## src/rtl/lcd_timing_pkg.sv

```systemverilog
// Shared timing defaults, bus widths and reader FSM encoding for the LCD frame reader.
package lcd_timing_pkg;

  localparam int unsigned DEF_H_SYNC   = 41;
  localparam int unsigned DEF_H_BP     = 2;
  localparam int unsigned DEF_H_ACTIVE = 480;
  localparam int unsigned DEF_H_FP     = 2;
  localparam int unsigned DEF_V_SYNC   = 10;
  localparam int unsigned DEF_V_BP     = 2;
  localparam int unsigned DEF_V_ACTIVE = 272;
  localparam int unsigned DEF_V_FP     = 2;

  localparam int unsigned DEF_H_TOTAL = DEF_H_SYNC + DEF_H_BP + DEF_H_ACTIVE + DEF_H_FP;
  localparam int unsigned DEF_V_TOTAL = DEF_V_SYNC + DEF_V_BP + DEF_V_ACTIVE + DEF_V_FP;

  localparam int unsigned FB_ADDR_W = 22;
  localparam int unsigned PIX_W     = 16;
  localparam int unsigned LEN_W     = 9;

  localparam logic [FB_ADDR_W-1:0] DEF_FRAME_BASE = 22'd0;
  localparam logic [LEN_W-1:0]     DEF_BURST_LEN  = 9'd256;

  typedef enum logic [1:0] {
    IDLE       = 2'd0,
    WAIT_FRAME = 2'd1,
    RUN        = 2'd2
  } rd_state_e;

endpackage

```

## src/rtl/lcd_frame_reader_if.sv

```systemverilog
// Read-side link between the SDRAM frame buffer and the LCD frame reader.
interface lcd_frame_reader_if;
  import lcd_timing_pkg::*;

  logic                 sdram_init_done;
  logic [PIX_W-1:0]     sys_data_out;
  logic                 sys_rd;
  logic                 data_valid;
  logic                 rd_load;
  logic [FB_ADDR_W-1:0] rd_addr;
  logic [FB_ADDR_W-1:0] rd_max_addr;
  logic [LEN_W-1:0]     rd_length;

  modport master (
    input  sdram_init_done, sys_data_out,
    output sys_rd, data_valid, rd_load, rd_addr, rd_max_addr, rd_length
  );

  modport slave (
    output sdram_init_done, sys_data_out,
    input  sys_rd, data_valid, rd_load, rd_addr, rd_max_addr, rd_length
  );

endinterface

```

## src/rtl/lcd_sync_gen.sv

```systemverilog
// Free-running raster counters with sync and active-area decode; no FIFO awareness.
module lcd_sync_gen
  import lcd_timing_pkg::*;
#(
  parameter int unsigned H_SYNC   = DEF_H_SYNC,
  parameter int unsigned H_BP     = DEF_H_BP,
  parameter int unsigned H_ACTIVE = DEF_H_ACTIVE,
  parameter int unsigned H_FP     = DEF_H_FP,
  parameter int unsigned V_SYNC   = DEF_V_SYNC,
  parameter int unsigned V_BP     = DEF_V_BP,
  parameter int unsigned V_ACTIVE = DEF_V_ACTIVE,
  parameter int unsigned V_FP     = DEF_V_FP
) (
  input  logic clk,
  input  logic rst_n,
  output logic o_hs_raw,
  output logic o_vs_raw,
  output logic o_act,
  output logic o_frame_start
);

  localparam int unsigned H_TOTAL = H_SYNC + H_BP + H_ACTIVE + H_FP;
  localparam int unsigned V_TOTAL = V_SYNC + V_BP + V_ACTIVE + V_FP;
  // One spare bit so the exclusive active-end bound always fits.
  localparam int unsigned HW = $clog2(H_TOTAL + 1);
  localparam int unsigned VW = $clog2(V_TOTAL + 1);

  localparam logic [HW-1:0] H_LAST    = HW'(H_TOTAL - 1);
  localparam logic [HW-1:0] H_SYNC_E  = HW'(H_SYNC);
  localparam logic [HW-1:0] H_ACT_BEG = HW'(H_SYNC + H_BP);
  localparam logic [HW-1:0] H_ACT_END = HW'(H_SYNC + H_BP + H_ACTIVE);
  localparam logic [VW-1:0] V_LAST    = VW'(V_TOTAL - 1);
  localparam logic [VW-1:0] V_SYNC_E  = VW'(V_SYNC);
  localparam logic [VW-1:0] V_ACT_BEG = VW'(V_SYNC + V_BP);
  localparam logic [VW-1:0] V_ACT_END = VW'(V_SYNC + V_BP + V_ACTIVE);

  logic [HW-1:0] r_h_cnt;
  logic [VW-1:0] r_v_cnt;

  always_ff @(posedge clk or negedge rst_n) begin
    if (!rst_n) begin
      r_h_cnt <= '0;
      r_v_cnt <= '0;
    end else if (r_h_cnt == H_LAST) begin
      r_h_cnt <= '0;
      r_v_cnt <= (r_v_cnt == V_LAST) ? '0 : r_v_cnt + 1'b1;
    end else begin
      r_h_cnt <= r_h_cnt + 1'b1;
    end
  end

  assign o_hs_raw      = (r_h_cnt < H_SYNC_E);
  assign o_vs_raw      = (r_v_cnt < V_SYNC_E);
  assign o_act         = (r_h_cnt >= H_ACT_BEG) && (r_h_cnt < H_ACT_END) &&
                         (r_v_cnt >= V_ACT_BEG) && (r_v_cnt < V_ACT_END);
  assign o_frame_start = (r_h_cnt == '0) && (r_v_cnt == '0);

endmodule

```

## src/rtl/lcd_frame_reader.sv

```systemverilog
// LCD panel driver that pops RGB565 pixels from the frame-buffer read FIFO in raster order.
module lcd_frame_reader
  import lcd_timing_pkg::*;
#(
  parameter int unsigned          H_SYNC     = DEF_H_SYNC,
  parameter int unsigned          H_BP       = DEF_H_BP,
  parameter int unsigned          H_ACTIVE   = DEF_H_ACTIVE,
  parameter int unsigned          H_FP       = DEF_H_FP,
  parameter int unsigned          V_SYNC     = DEF_V_SYNC,
  parameter int unsigned          V_BP       = DEF_V_BP,
  parameter int unsigned          V_ACTIVE   = DEF_V_ACTIVE,
  parameter int unsigned          V_FP       = DEF_V_FP,
  parameter bit                   SYNC_POL   = 1'b0,
  parameter logic [FB_ADDR_W-1:0] FRAME_BASE = DEF_FRAME_BASE,
  parameter logic [LEN_W-1:0]     BURST_LEN  = DEF_BURST_LEN
) (
  input  logic               clk,
  input  logic               rst_n,
  lcd_frame_reader_if.master fb_if,
  output logic               lcd_hs,
  output logic               lcd_vs,
  output logic               lcd_de,
  output logic [PIX_W-1:0]   lcd_rgb
);

  logic w_hs_raw, w_vs_raw, w_act, w_frame_start;

  lcd_sync_gen #(
    .H_SYNC   (H_SYNC),
    .H_BP     (H_BP),
    .H_ACTIVE (H_ACTIVE),
    .H_FP     (H_FP),
    .V_SYNC   (V_SYNC),
    .V_BP     (V_BP),
    .V_ACTIVE (V_ACTIVE),
    .V_FP     (V_FP)
  ) u_sync (
    .clk           (clk),
    .rst_n         (rst_n),
    .o_hs_raw      (w_hs_raw),
    .o_vs_raw      (w_vs_raw),
    .o_act         (w_act),
    .o_frame_start (w_frame_start)
  );

  rd_state_e r_state, w_state_d;

  always_comb begin
    w_state_d = r_state;
    case (r_state)
      IDLE:       if (fb_if.sdram_init_done) w_state_d = WAIT_FRAME;
      WAIT_FRAME: if (w_frame_start) w_state_d = RUN;
      RUN:        w_state_d = RUN;
      default:    w_state_d = IDLE;
    endcase
    if (!fb_if.sdram_init_done) w_state_d = IDLE;
  end

  always_ff @(posedge clk or negedge rst_n) begin
    if (!rst_n) r_state <= IDLE;
    else        r_state <= w_state_d;
  end

  // r_de_pipe[0] doubles as the FIFO pop; [1] marks the cycle the popped word is valid.
  logic [2:0]       r_de_pipe;
  logic [2:0]       r_hs_pipe;
  logic [2:0]       r_vs_pipe;
  logic [PIX_W-1:0] r_rgb;
  logic             r_data_valid;
  logic             r_rd_load;

  always_ff @(posedge clk or negedge rst_n) begin
    if (!rst_n) begin
      r_de_pipe    <= '0;
      r_hs_pipe    <= '0;
      r_vs_pipe    <= '0;
      r_rgb        <= '0;
      r_data_valid <= 1'b0;
      r_rd_load    <= 1'b0;
    end else begin
      r_de_pipe    <= {r_de_pipe[1:0], w_act && (w_state_d == RUN)};
      r_hs_pipe    <= {r_hs_pipe[1:0], w_hs_raw};
      r_vs_pipe    <= {r_vs_pipe[1:0], w_vs_raw};
      r_rgb        <= r_de_pipe[1] ? fb_if.sys_data_out : '0;
      r_data_valid <= (w_state_d == RUN);
      r_rd_load    <= w_frame_start && ((r_state == WAIT_FRAME) || (r_state == RUN));
    end
  end

  assign fb_if.sys_rd      = r_de_pipe[0];
  assign fb_if.data_valid  = r_data_valid;
  assign fb_if.rd_load     = r_rd_load;
  assign fb_if.rd_addr     = FRAME_BASE;
  assign fb_if.rd_max_addr = FRAME_BASE + FB_ADDR_W'(H_ACTIVE * V_ACTIVE);
  assign fb_if.rd_length   = BURST_LEN;

  assign lcd_hs  = r_hs_pipe[2] ^ ~SYNC_POL;
  assign lcd_vs  = r_vs_pipe[2] ^ ~SYNC_POL;
  assign lcd_de  = r_de_pipe[2];
  assign lcd_rgb = r_rgb;

endmodule

```

## src/flat_wrapper.sv

```systemverilog
// flat-port wrapper written by rule: the top's interface ports become plain ports
module lcd_frame_reader_flat import lcd_timing_pkg::*;
#(
  parameter int unsigned          H_SYNC     = DEF_H_SYNC,
  parameter int unsigned          H_BP       = DEF_H_BP,
  parameter int unsigned          H_ACTIVE   = DEF_H_ACTIVE,
  parameter int unsigned          H_FP       = DEF_H_FP,
  parameter int unsigned          V_SYNC     = DEF_V_SYNC,
  parameter int unsigned          V_BP       = DEF_V_BP,
  parameter int unsigned          V_ACTIVE   = DEF_V_ACTIVE,
  parameter int unsigned          V_FP       = DEF_V_FP,
  parameter bit                   SYNC_POL   = 1'b0,
  parameter logic [FB_ADDR_W-1:0] FRAME_BASE = DEF_FRAME_BASE,
  parameter logic [LEN_W-1:0]     BURST_LEN  = DEF_BURST_LEN
)
  (clk, rst_n, lcd_hs, lcd_vs, lcd_de, lcd_rgb, fb_if_sdram_init_done, fb_if_sys_data_out, fb_if_sys_rd, fb_if_data_valid, fb_if_rd_load, fb_if_rd_addr, fb_if_rd_max_addr, fb_if_rd_length);
  lcd_frame_reader_if fb_if_i ();
  input  logic clk;
  input  logic rst_n;
  output logic lcd_hs;
  output logic lcd_vs;
  output logic lcd_de;
  output logic [PIX_W-1:0] lcd_rgb;
  input wire logic [$bits(fb_if_i.sdram_init_done)-1:0] fb_if_sdram_init_done;
  input wire logic [$bits(fb_if_i.sys_data_out)-1:0] fb_if_sys_data_out;
  output wire logic [$bits(fb_if_i.sys_rd)-1:0] fb_if_sys_rd;
  output wire logic [$bits(fb_if_i.data_valid)-1:0] fb_if_data_valid;
  output wire logic [$bits(fb_if_i.rd_load)-1:0] fb_if_rd_load;
  output wire logic [$bits(fb_if_i.rd_addr)-1:0] fb_if_rd_addr;
  output wire logic [$bits(fb_if_i.rd_max_addr)-1:0] fb_if_rd_max_addr;
  output wire logic [$bits(fb_if_i.rd_length)-1:0] fb_if_rd_length;
  assign fb_if_i.sdram_init_done = fb_if_sdram_init_done;
  assign fb_if_i.sys_data_out = fb_if_sys_data_out;
  assign fb_if_sys_rd = fb_if_i.sys_rd;
  assign fb_if_data_valid = fb_if_i.data_valid;
  assign fb_if_rd_load = fb_if_i.rd_load;
  assign fb_if_rd_addr = fb_if_i.rd_addr;
  assign fb_if_rd_max_addr = fb_if_i.rd_max_addr;
  assign fb_if_rd_length = fb_if_i.rd_length;
  lcd_frame_reader #(.H_SYNC(H_SYNC), .H_BP(H_BP), .H_ACTIVE(H_ACTIVE), .H_FP(H_FP), .V_SYNC(V_SYNC), .V_BP(V_BP), .V_ACTIVE(V_ACTIVE), .V_FP(V_FP), .SYNC_POL(SYNC_POL), .FRAME_BASE(FRAME_BASE), .BURST_LEN(BURST_LEN)) u_core (.clk(clk), .rst_n(rst_n), .fb_if(fb_if_i), .lcd_hs(lcd_hs), .lcd_vs(lcd_vs), .lcd_de(lcd_de), .lcd_rgb(lcd_rgb));
endmodule
```

## config.mk

```make
export PLATFORM = ihp-sg13g2
export DESIGN_NAME = lcd_frame_reader_flat
export DESIGN_NICKNAME = d
export VERILOG_FILES = /design/src/rtl/lcd_timing_pkg.sv /design/src/rtl/lcd_frame_reader_if.sv /design/src/rtl/lcd_sync_gen.sv /design/src/rtl/lcd_frame_reader.sv /design/src/flat_wrapper.sv
export SDC_FILE = /design/constraint.sdc
export NUM_CORES = 1
export LEC_CHECK = 0
export BUFFER_PORTS_ARGS = -buffer_cell sg13g2_buf_2
export CAP_MARGIN = 30
export CORE_AREA = 35 35 141 144
export DETAILED_ROUTE_END_ITERATION = 8
export DIE_AREA = 0 0 176 179
export PLACE_DENSITY = 0.65
export SYNTH_ARGS = -nofsm -noshare
export SYNTH_HDL_FRONTEND = slang
export SYNTH_SLANG_ARGS = --single-unit
```

## constraint.sdc

```tcl
create_clock -name clk -period 1.7 [get_ports clk]
set_input_delay 0.34 -clock clk [delete_from_list [all_inputs] [get_ports clk]]
set_output_delay 0.34 -clock clk [all_outputs]
set_load 0.02 [all_outputs]
```

---- After elaboration in Yosys (flattened, before gate mapping) ----
Cells that the tools add are included.
storage, ports and cells
  logic and storage cells ................. 40
  ROM bits ................................ 0
  memories ................................ 0
  flip-flop bits (word level) ............. 48
  bits in latches ......................... 0
  bits of input ports ..................... 19
  output and inout port bits .............. 75
  memory bits (writable) .................. 0
cells by class
  order comparisons ....................... 6
  shift operators ......................... 0
  multiplexer cells ....................... 6
  eq/ne operators ......................... 5
  divide/modulo/power cells ............... 0
  multiply operators ...................... 0
  bitwise gates (word level) .............. 2
  reduce and logical (&&, ||, !) cells .... 10
  add/subtract/negate cells ............... 2
operators by type and width
  operator                                                                               number
  16-bit two-way mux                                                                     1
  10-bit by 1-bit adder with 10-bit output (second input constant)                       1
  10-bit == test (second input constant)                                                 1
  10-bit by 6-bit greater-or-equal comparator with 1-bit output (second input constant)  1
  10-bit logical NOT                                                                     1
  10-bit < comparator (second input constant)                                            1
  10-bit by 6-bit < comparator with 1-bit output (second input constant)                 1
  10-bit two-way mux                                                                     1
  9-bit by 1-bit adder with 9-bit output (second input constant)                         1
  9-bit == test (second input constant)                                                  1
  9-bit by 4-bit greater-or-equal comparator with 1-bit output (second input constant)   1
  9-bit logical NOT                                                                      1
  9-bit by 4-bit < comparator with 1-bit output (second input constant)                  1
  9-bit < comparator (second input constant)                                             1
  9-bit two-way mux                                                                      1
  1-bit logical AND                                                                      6
  2-bit case mux with 3 select lines                                                     1
  2-bit == test (second input constant)                                                  2
  2-bit two-way mux                                                                      2
  2-bit by 1-bit == test with 1-bit output (second input constant)                       1
  2-bit logical NOT                                                                      1
  1-bit inverter                                                                         2
  1-bit logical OR                                                                       1

---- Longest topological paths before layout ----
Gate-level depths: netlist (run 1).
  depth in word-level cells ............... 7
  mapped depth ............................ 7

---- Modules after synthesis ----
From an unflattened synthesis (run 1), not the netlist that was laid out.
second synthesis, totals
  cell total of the unflattened synthesis .. 220
  area, all modules ....................... 3,926.4 um^2
by module, submodules not included
  module            sequential area each (um^2)  area each (um^2)  cells an instance  instances
  lcd_frame_reader  1,371.7                      2,035.8           113                1
  lcd_sync_gen      930.8                        1,890.6           107                1

---- Least setup slack after synthesis (run 1) ----
No wires, ideal clock.
  path kind ............................... reg-to-reg
  from .................................... reg u_core.u_sync.r_h_cnt[0]
  to ...................................... reg u_core.u_sync.r_v_cnt[8]
  cell stages (with the launch flop) ...... 6
  clock period less this slack ............ 1.226 ns
  path buffers ............................ 0
  slack ................................... 0.474 ns
  arrival time ............................ 1.104 ns
  setup time .............................. 0.122 ns
  path through ............................ dfrbpq_1 nor4_2 nand4_1 nor3_2 and3_1 mux2_1
between the ends
  word-level cells in the longest chain between the ends .. 1
ends and longest elaborated chain
  item                    line                RTL
  start, declared         lcd_sync_gen.sv:37  logic [HW-1:0] r_h_cnt;
  start signal, assigned  lcd_sync_gen.sv:48  r_h_cnt <= r_h_cnt + 1'b1;
  10-bit == test          lcd_sync_gen.sv:44  end else if (r_h_cnt == H_LAST) begin
  end signal, assigned    lcd_sync_gen.sv:46  r_v_cnt <= (r_v_cnt == V_LAST) ? '0 : r_v_cnt + 1'b1;
  end, declared           lcd_sync_gen.sv:38  logic [VW-1:0] r_v_cnt;
Every way passes these cells.
A chain may end at the register's enable or synchronous reset.

---- Final worst setup path (run 1) ----
Same ends and word-level chain as after synthesis.

==> results.sh, run 1 <==
export IMPL_antenna_found_initial=0
export IMPL_numCtsBuffers=9
export IMPL_max_cap_violations=0
export IMPL_pwr_share_seq=0.743
export IMPL_vdd_drop_max_mv=2.468
export IMPL_comb_power_share=0.044
export IMPL_taps=0
export IMPL_fin_setup_tns_ns=0
export IMPL_dr_total_vias=1335
export IMPL_synth_largest_area_cell="dfrbpq_1"
export IMPL_io_buffers=40
export IMPL_htree_levels=3
export IMPL_yosys_area_share_simple=0.1779
export IMPL_dpl_hpwl_um=6653
export IMPL_skew_ns=0.003561
export IMPL_cp_arrival_ns=1.49
export IMPL_fp_dieW_um=176
export IMPL_clk_latency_ns=0.23
export IMPL_powerDensity_nw_per_um2=453.4
export IMPL_routabilityCongestion=0.5471
export IMPL_syn_to_final_growth_pct=13.64
export IMPL_synthFlopType="dfrbpq_1"
export IMPL_root_buffer="buf_4"
export IMPL_grt_max_degree=9
export IMPL_grt_pass1_vias=1474
export IMPL_die_area_sq_um=31500
export IMPL_hold_buffers=0
export IMPL_synthTopCellsByArea="dfrbpq_1 60%, buf_1 10%, and2_1 4.5%, xnor2_1 3.4%, xor2_1 3.4%"
export IMPL_drv_fanout=0
export IMPL_post_route_util=0.3909
export IMPL_multi_input_area_sq_um=1061
export IMPL_cts_tree="done"
export IMPL_grt_usage=0.03434
export IMPL_leakage_nw=439.5
export IMPL_hp_class="flop to flop"
export IMPL_power_switching_w=0.0002984
export IMPL_synth_compound_area_share=0.02548
export IMPL_tightest_slew_ns=0.2988
export IMPL_coreArea_sq_um=11180
export IMPL_layout_nets=290
export IMPL_dp_slack_ns=0.3273
export IMPL_antennaDiodeCount=0
export IMPL_rsz0062_at_grt="false"
export IMPL_ios=94
export IMPL_synth_comb_area_leader="simple AND/OR/NAND/NOR gates"
export IMPL_rows=28
export IMPL_crit_type="flop to flop"
export IMPL_clockBufferDepth=2
export IMPL_wl_per_cell_um=29.30
export IMPL_clock_fmax_ghz=0.7285
export IMPL_netlist_area_sq_um=3845
export IMPL_intPower_w=0.001682
export IMPL_crit_required_ns=1.82
export IMPL_slew_headroom=0.8808
export IMPL_clkPwrFrac=0.212
export IMPL_drt_iter0_drc=70
export IMPL_cp_start_kind="flop"
export IMPL_start_util=0.3440
export IMPL_muxShareOfSynthArea=0.004719
export IMPL_synth_xor_area_frac=0.06796
export IMPL_synth_warnings=1
export IMPL_routed_wl_um=7911
export IMPL_min_period_ns=1.373
export IMPL_cp_max_fo=8
export IMPL_fin_ws_ns=0.3273
export IMPL_synth_cells=215
export IMPL_power_w=0.001981
export IMPL_synth_distinct_cells=26
export IMPL_fp_dieH_um=179
export IMPL_seq_area_sq_um=2302
export IMPL_cts_setup_buffers=0
export IMPL_ys_ff_latch=47
export IMPL_ys_top_cells_by_count="55 x buf_1, 47 x dfrbpq_1, 19 x and2_1"
export IMPL_clkSinkCount=47
export IMPL_post_synth_top_count_cell="buf_1"
export IMPL_gr_total_overflow=0
export IMPL_vias_per_cell=4.944
export IMPL_cts_resized=0
export IMPL_synth_top_cell_area_share=0.5989
export IMPL_layout_drive_gt1_share=0.2037
export IMPL_grt_first_pass_wirelength_um=11090
export IMPL_fin_crit_sh=0.8075
export IMPL_setup_viol=0
export IMPL_clk_pin_slew_ns=0.05
export IMPL_first_pass_iters=4
export IMPL_worstSetupEndpointType="flop"
export IMPL_yosysSeqAreaShare=0.5989
export IMPL_post_route_drc_count=0
export IMPL_drv_slew=0
export IMPL_hold_viol=0
export IMPL_outcome="completed"
export IMPL_fill_cells=707
export IMPL_antenna_left=0
export IMPL_syn_avg_cell_area_sq_um=17.88
export IMPL_netSwitchingFraction=0.1506
layout make-up:
cell class / instances / area share
tie: 53 / 0.08804
inverter: 8 / 0.009967
clock inverter: 1 / 0.001246
multi-input combinational: 102 / 0.2429
sequential: 47 / 0.5270
timing repair buffer: 50 / 0.1009
clock buffer: 9 / 0.02990
cell families (layout without fill, tap and decap cells):
family          after synthesis  count (layout)
buf+inv                      64              68
flops                        47              47
other cells                   2              53
xor+xnor                     18              18
simple gates                 73              73
compound gates               10              10
mux                           1               1
through the flow:
step,area (sq um),cells,hold slack (ns)
after global placement,4233,260,0.1842
after floorplan,4215,266,0.1836
final,4369,270,0.1952
after CTS,4369,270,0.1942
after detailed placement,4233,260,0.1842
after global routing,4369,270,0.1987
state kept, by name, indices dropped and copies added (netlist names):
signal / count
u_core.fb_if.data_valid: 1
u_core.fb_if.rd_load: 1
u_core.lcd_rgb: 16
u_core.r_de_pipe: 3
u_core.r_hs_pipe: 3
u_core.r_state: 1
u_core.r_vs_pipe: 3
u_core.u_sync.r_h_cnt: 10
u_core.u_sync.r_v_cnt: 9
layout by cell type, fill, tap and decap left out, types with 3 or more instances in the layout:
| master | netlist | layout |
|---|---|---|
| inv_1 | 8 | 9 |
| or3_1 | 3 | 3 |
| tielo | 1 | 44 |
| nand2_1 | 11 | 11 |
| a21oi_1 | 5 | 5 |
| dfrbpq_1 | 47 | 47 |
| xor2_1 | 9 | 9 |
| buf_1 | 55 | 7 |
| o21ai_1 | 3 | 3 |
| nor2_1 | 14 | 14 |
| xnor2_1 | 9 | 9 |
| nand3_1 | 6 | 6 |
| buf_4 | 0 | 9 |
| buf_2 | 0 | 43 |
| and2_1 | 19 | 19 |
| tiehi | 1 | 9 |
| nand2b_1 | 4 | 4 |
| nor4_1 | 5 | 5 |
worst paths after layout:
kind                                     startpoint  slack [ns]                       end  depth (start not counted)
hold / removal                  u_core.r_hs_pipe[1]        0.20       u_core.r_hs_pipe[2]                          0
setup / recovery           u_core.u_sync.r_h_cnt[0]        0.33  u_core.u_sync.r_v_cnt[8]                          5
setup reg to reg           u_core.u_sync.r_h_cnt[0]        0.33  u_core.u_sync.r_v_cnt[8]                          5
max in group asynchronous                     rst_n        0.92         u_core.lcd_rgb[4]                          3
min in group asynchronous                     rst_n        0.33         u_core.lcd_rgb[2]                          1
hold reg to reg                 u_core.r_hs_pipe[1]        0.20       u_core.r_hs_pipe[2]                          0
critical path, stage by stage (launching register included):
cell and delay [ns]:
dfrbpq_1 0.24, nor4_2 0.21, nand4_1 0.32, nor3_2 0.17, and3_1 0.16, mux2_1 0.15
routing by layer:
| metal | part of all wire | up-vias | GRT usage | routed length, um |
|---|---|---|---|---|
| Metal2 | 0.40 | 600 | 0.06262 | 3168 |
| Metal4 | 0.00013 | 0 | 0 | 1 |
| Metal3 | 0.60 | 2 | 0.07298 | 4741 |
| Metal5 | 0 | - | 0 | 0 |
| Metal1 | - | 733 | - | - |
power by group through the flow:
stage	combinational (W)	sequential, W	clock, W
after floorplan	0.0000709	0.00149	0
after global placement	0.0000776	0.00149	0
after detailed placement	0.0000783	0.00149	0
after CTS	0.0000787	0.00147	0.000442
after global routing	0.000101	0.00147	0.000474
final	0.0000879	0.00147	0.000421
Power figures use the tool's default switching activity.
==> inputs of run 2 (changes only) <==
- ABC_AREA: not set -> 1
- CORE_AREA: 35 35 141 144 -> 35 35 144 147
- DIE_AREA: 0 0 176 179 -> 0 0 179 182
- PLACE_DENSITY: 0.65 -> 0.66
- clock period: 1.7 -> 1.1 ns (I/O delays scaled with it)
==> run 2 against run 1 <==
  * Combinational power up 64%
  * Global-route usage grew 0.18 points
  * Sequential share of layout area decreased by 2.8 points
  * Count of clock-buffer cells in the layout unchanged
  * Die area rose by 3.4%
  * Wire length up 10%
  * Worst hold slack worse by 0.061 ns
  * Fmax up 39%
  * Final cell count grew 22%
  * First-iteration DRC count shrank 30%
  * Largest cell class unchanged
==> results.sh, run 2 <==
export IMPL_outcome="completed"
export IMPL_fin_setup_tns_ns=0
export IMPL_root_buffer="buf_4"
export IMPL_antennaDiodeCount=0
export IMPL_mostFrequentLayoutCells="47 x dfrbpq_1, 45 x nand2_1, 44 x tielo"
export IMPL_vias_per_cell=4.827
export IMPL_max_cap_violations=0
export IMPL_synthTopCellsByArea="dfrbpq_1 57%, buf_1 9.8%, nand2_1 8.1%, inv_1 5.7%, nor2_1 4.7%"
export IMPL_multi_input_area_sq_um=1056
export IMPL_first_pass_iters=4
export IMPL_powerDensity_nw_per_um2=664.3
export IMPL_seq_area_sq_um=2302
export IMPL_drt_iter0_drc=49
export IMPL_die_area_sq_um=32580
export IMPL_io_buffers=40
export IMPL_netlist_area_sq_um=4017
export IMPL_antenna_left=0
export IMPL_synth_distinct_cells=23
export IMPL_taps=0
export IMPL_grt_first_pass_wirelength_um=12360
export IMPL_fp_dieW_um=179
export IMPL_synth_top_cell_area_share=0.5732
export IMPL_largest_reg_flops=16
export IMPL_ys_top_cells_by_count="54 x buf_1, 47 x dfrbpq_1, 45 x nand2_1"
export IMPL_antenna_found_initial=0
export IMPL_synthFlopType="dfrbpq_1"
export IMPL_synth_cells=269
export IMPL_clock_fmax_ghz=1.010
export IMPL_fp_dieH_um=182
export IMPL_hp_class="input pin to flop"
export IMPL_slew_headroom=0.8961
export IMPL_grt_max_degree=9
export IMPL_layout_commonest_cell="dfrbpq_1"
export IMPL_grt_use_metal2=0.06694
export IMPL_fin_crit_sh=0.9004
export IMPL_crit_required_ns=1.20
export IMPL_clockBufferDepth=2
export IMPL_setup_viol=0
export IMPL_synth_largest_area_cell="dfrbpq_1"
export IMPL_gr_usage_metal4=0
export IMPL_yosysSeqAreaShare=0.5732
export IMPL_routed_wl_um=8700
export IMPL_cp_start_kind="flop"
export IMPL_cts_tree="done"
export IMPL_numCtsBuffers=9
export IMPL_ios=94
export IMPL_leakage_nw=450.1
export IMPL_worstSetupEndpointType="flop"
export IMPL_start_util=0.3483
export IMPL_wl_metal4_um=59
export IMPL_coreArea_sq_um=11530
export IMPL_drv_fanout=0
export IMPL_cts_setup_buffers=0
export IMPL_grt_usage=0.03615
export IMPL_hold_buffers=0
export IMPL_dr_total_vias=1593
export IMPL_crit_type="flop to flop"
export IMPL_drv_slew=0
export IMPL_power_w=0.003068
export IMPL_syn_to_final_growth_pct=14.95
export IMPL_syn_avg_cell_area_sq_um=14.93
export IMPL_dpl_hpwl_um=7522
export IMPL_top_usage_layer="Metal3"
export IMPL_hold_viol=0
export IMPL_metal2Wirelength_um=3453
export IMPL_wl_per_cell_um=26.36
export IMPL_layout_nets=350
export IMPL_vdd_drop_max_mv=9.173
export IMPL_use_metal3=0.07625
export IMPL_fill_cells=710
export IMPL_tightest_slew_ns=0.2606
export IMPL_rsz0062_at_grt="false"
export IMPL_layout_drive_gt1_share=0.1788
export IMPL_gr_total_overflow=0
export IMPL_wl_metal3_um=5180
export IMPL_rows=28
export IMPL_cts_resized=0
export IMPL_instances_no_fill=330
export IMPL_cp_arrival_ns=1.09
export IMPL_min_period_ns=0.9904
export IMPL_post_synth_top_count_cell="buf_1"
export IMPL_ys_ff_latch=47
export IMPL_cp_max_fo=8
export IMPL_htree_levels=3
export IMPL_grt_pass1_vias=1699
export IMPL_post_route_drc_count=0
export IMPL_clk_pin_slew_ns=0.04
export IMPL_synth_warnings=1
export IMPL_clkSinkCount=47
export IMPL_clk_latency_ns=0.22
export IMPL_skew_ns=0.003245
export IMPL_routabilityCongestion=0.5703
export IMPL_post_route_util=0.4004
export IMPL_place_inst=320
[run 2: cell types whose count changed in the layout (fill, tap and decap cells not counted), moves of 7 or more]
cell,change
nor2_1,+12
inv_1,+34
nand2_1,+34
nand3_1,+8
xor2_1,-7
and2_1,-19
[run 2: cells by family (layout without fill, tap and decap cells)]
kind of cell | count (synthesis) | count (layout) | synth area share
compound gates | 11 | 11 | 0.02528
xor+xnor | 8 | 8 | 0.02891
buf+inv | 97 | 107 | 0.1603
flops | 47 | 47 | 0.5732
other cells | 2 | 53 | 0.003613
simple gates | 104 | 104 | 0.2087
[run 2: through the flow]
stage | worst slack (ns) | cell area [sq um] | hold WS [ns]
2_1_floorplan | 0.1981 | 4387 | 0.1836
3_5_place_dp | 0.1139 | 4476 | 0.1842
6_report | 0.1096 | 4618 | 0.1345
5_1_grt | 0.0004956 | 4618 | 0.1046
4_1_cts | 0.08732 | 4612 | 0.1232
3_3_place_gp | 0.1303 | 4476 | 0.1855
[run 2: worst max-delay path: stages, from the launching register on]
cell	delay [ns]
dfrbpq_1	0.23
inv_1	0.05
nor2_1	0.05
nand3_1	0.12
nor2b_2	0.09
buf_4	0.13
nand3_1	0.11
a21oi_1	0.09
[run 2: routing by layer]
metal	part of all wire	vias to the layer above
Metal1	-	872
Metal2	0.40	697
Metal3	0.60	21
Metal4	0.0068	3
Metal5	0.00069	-
[run 2: worst paths after layout]
| path | slack [ns] | start | depth (start not counted) | end |
|---|---|---|---|---|
| min in group asynchronous | 0.33 | rst_n | 2 | u_core.u_sync.r_h_cnt[6] |
| max | 0.11 | u_core.u_sync.r_h_cnt[9] | 7 | u_core.u_sync.r_v_cnt[4] |
| min | 0.13 | fb_if_sys_data_out[14] | 3 | u_core.lcd_rgb[14] |
| min reg2reg | 0.19 | u_core.r_vs_pipe[0] | 0 | u_core.r_vs_pipe[1] |
| max reg2reg | 0.11 | u_core.u_sync.r_h_cnt[9] | 7 | u_core.u_sync.r_v_cnt[4] |
| max in group asynchronous | 0.58 | rst_n | 2 | u_core.lcd_rgb[15] |
[run 2: cell type report]
type	count	share of cell area
Clock inverter	1	0.001179
Tie cell	53	0.08330
Multi-Input combinational cell	123	0.2287
Inverter	42	0.04951
Clock buffer	9	0.02829
Sequential cell	47	0.4986
Timing Repair Buffer	55	0.1104
[run 2: where the power goes]
part           internal (W)  switching [W]
logic             0.0000263       0.000118
clock network      0.000303       0.000345
registers           0.00227    0.000000781
total               0.00260       0.000464
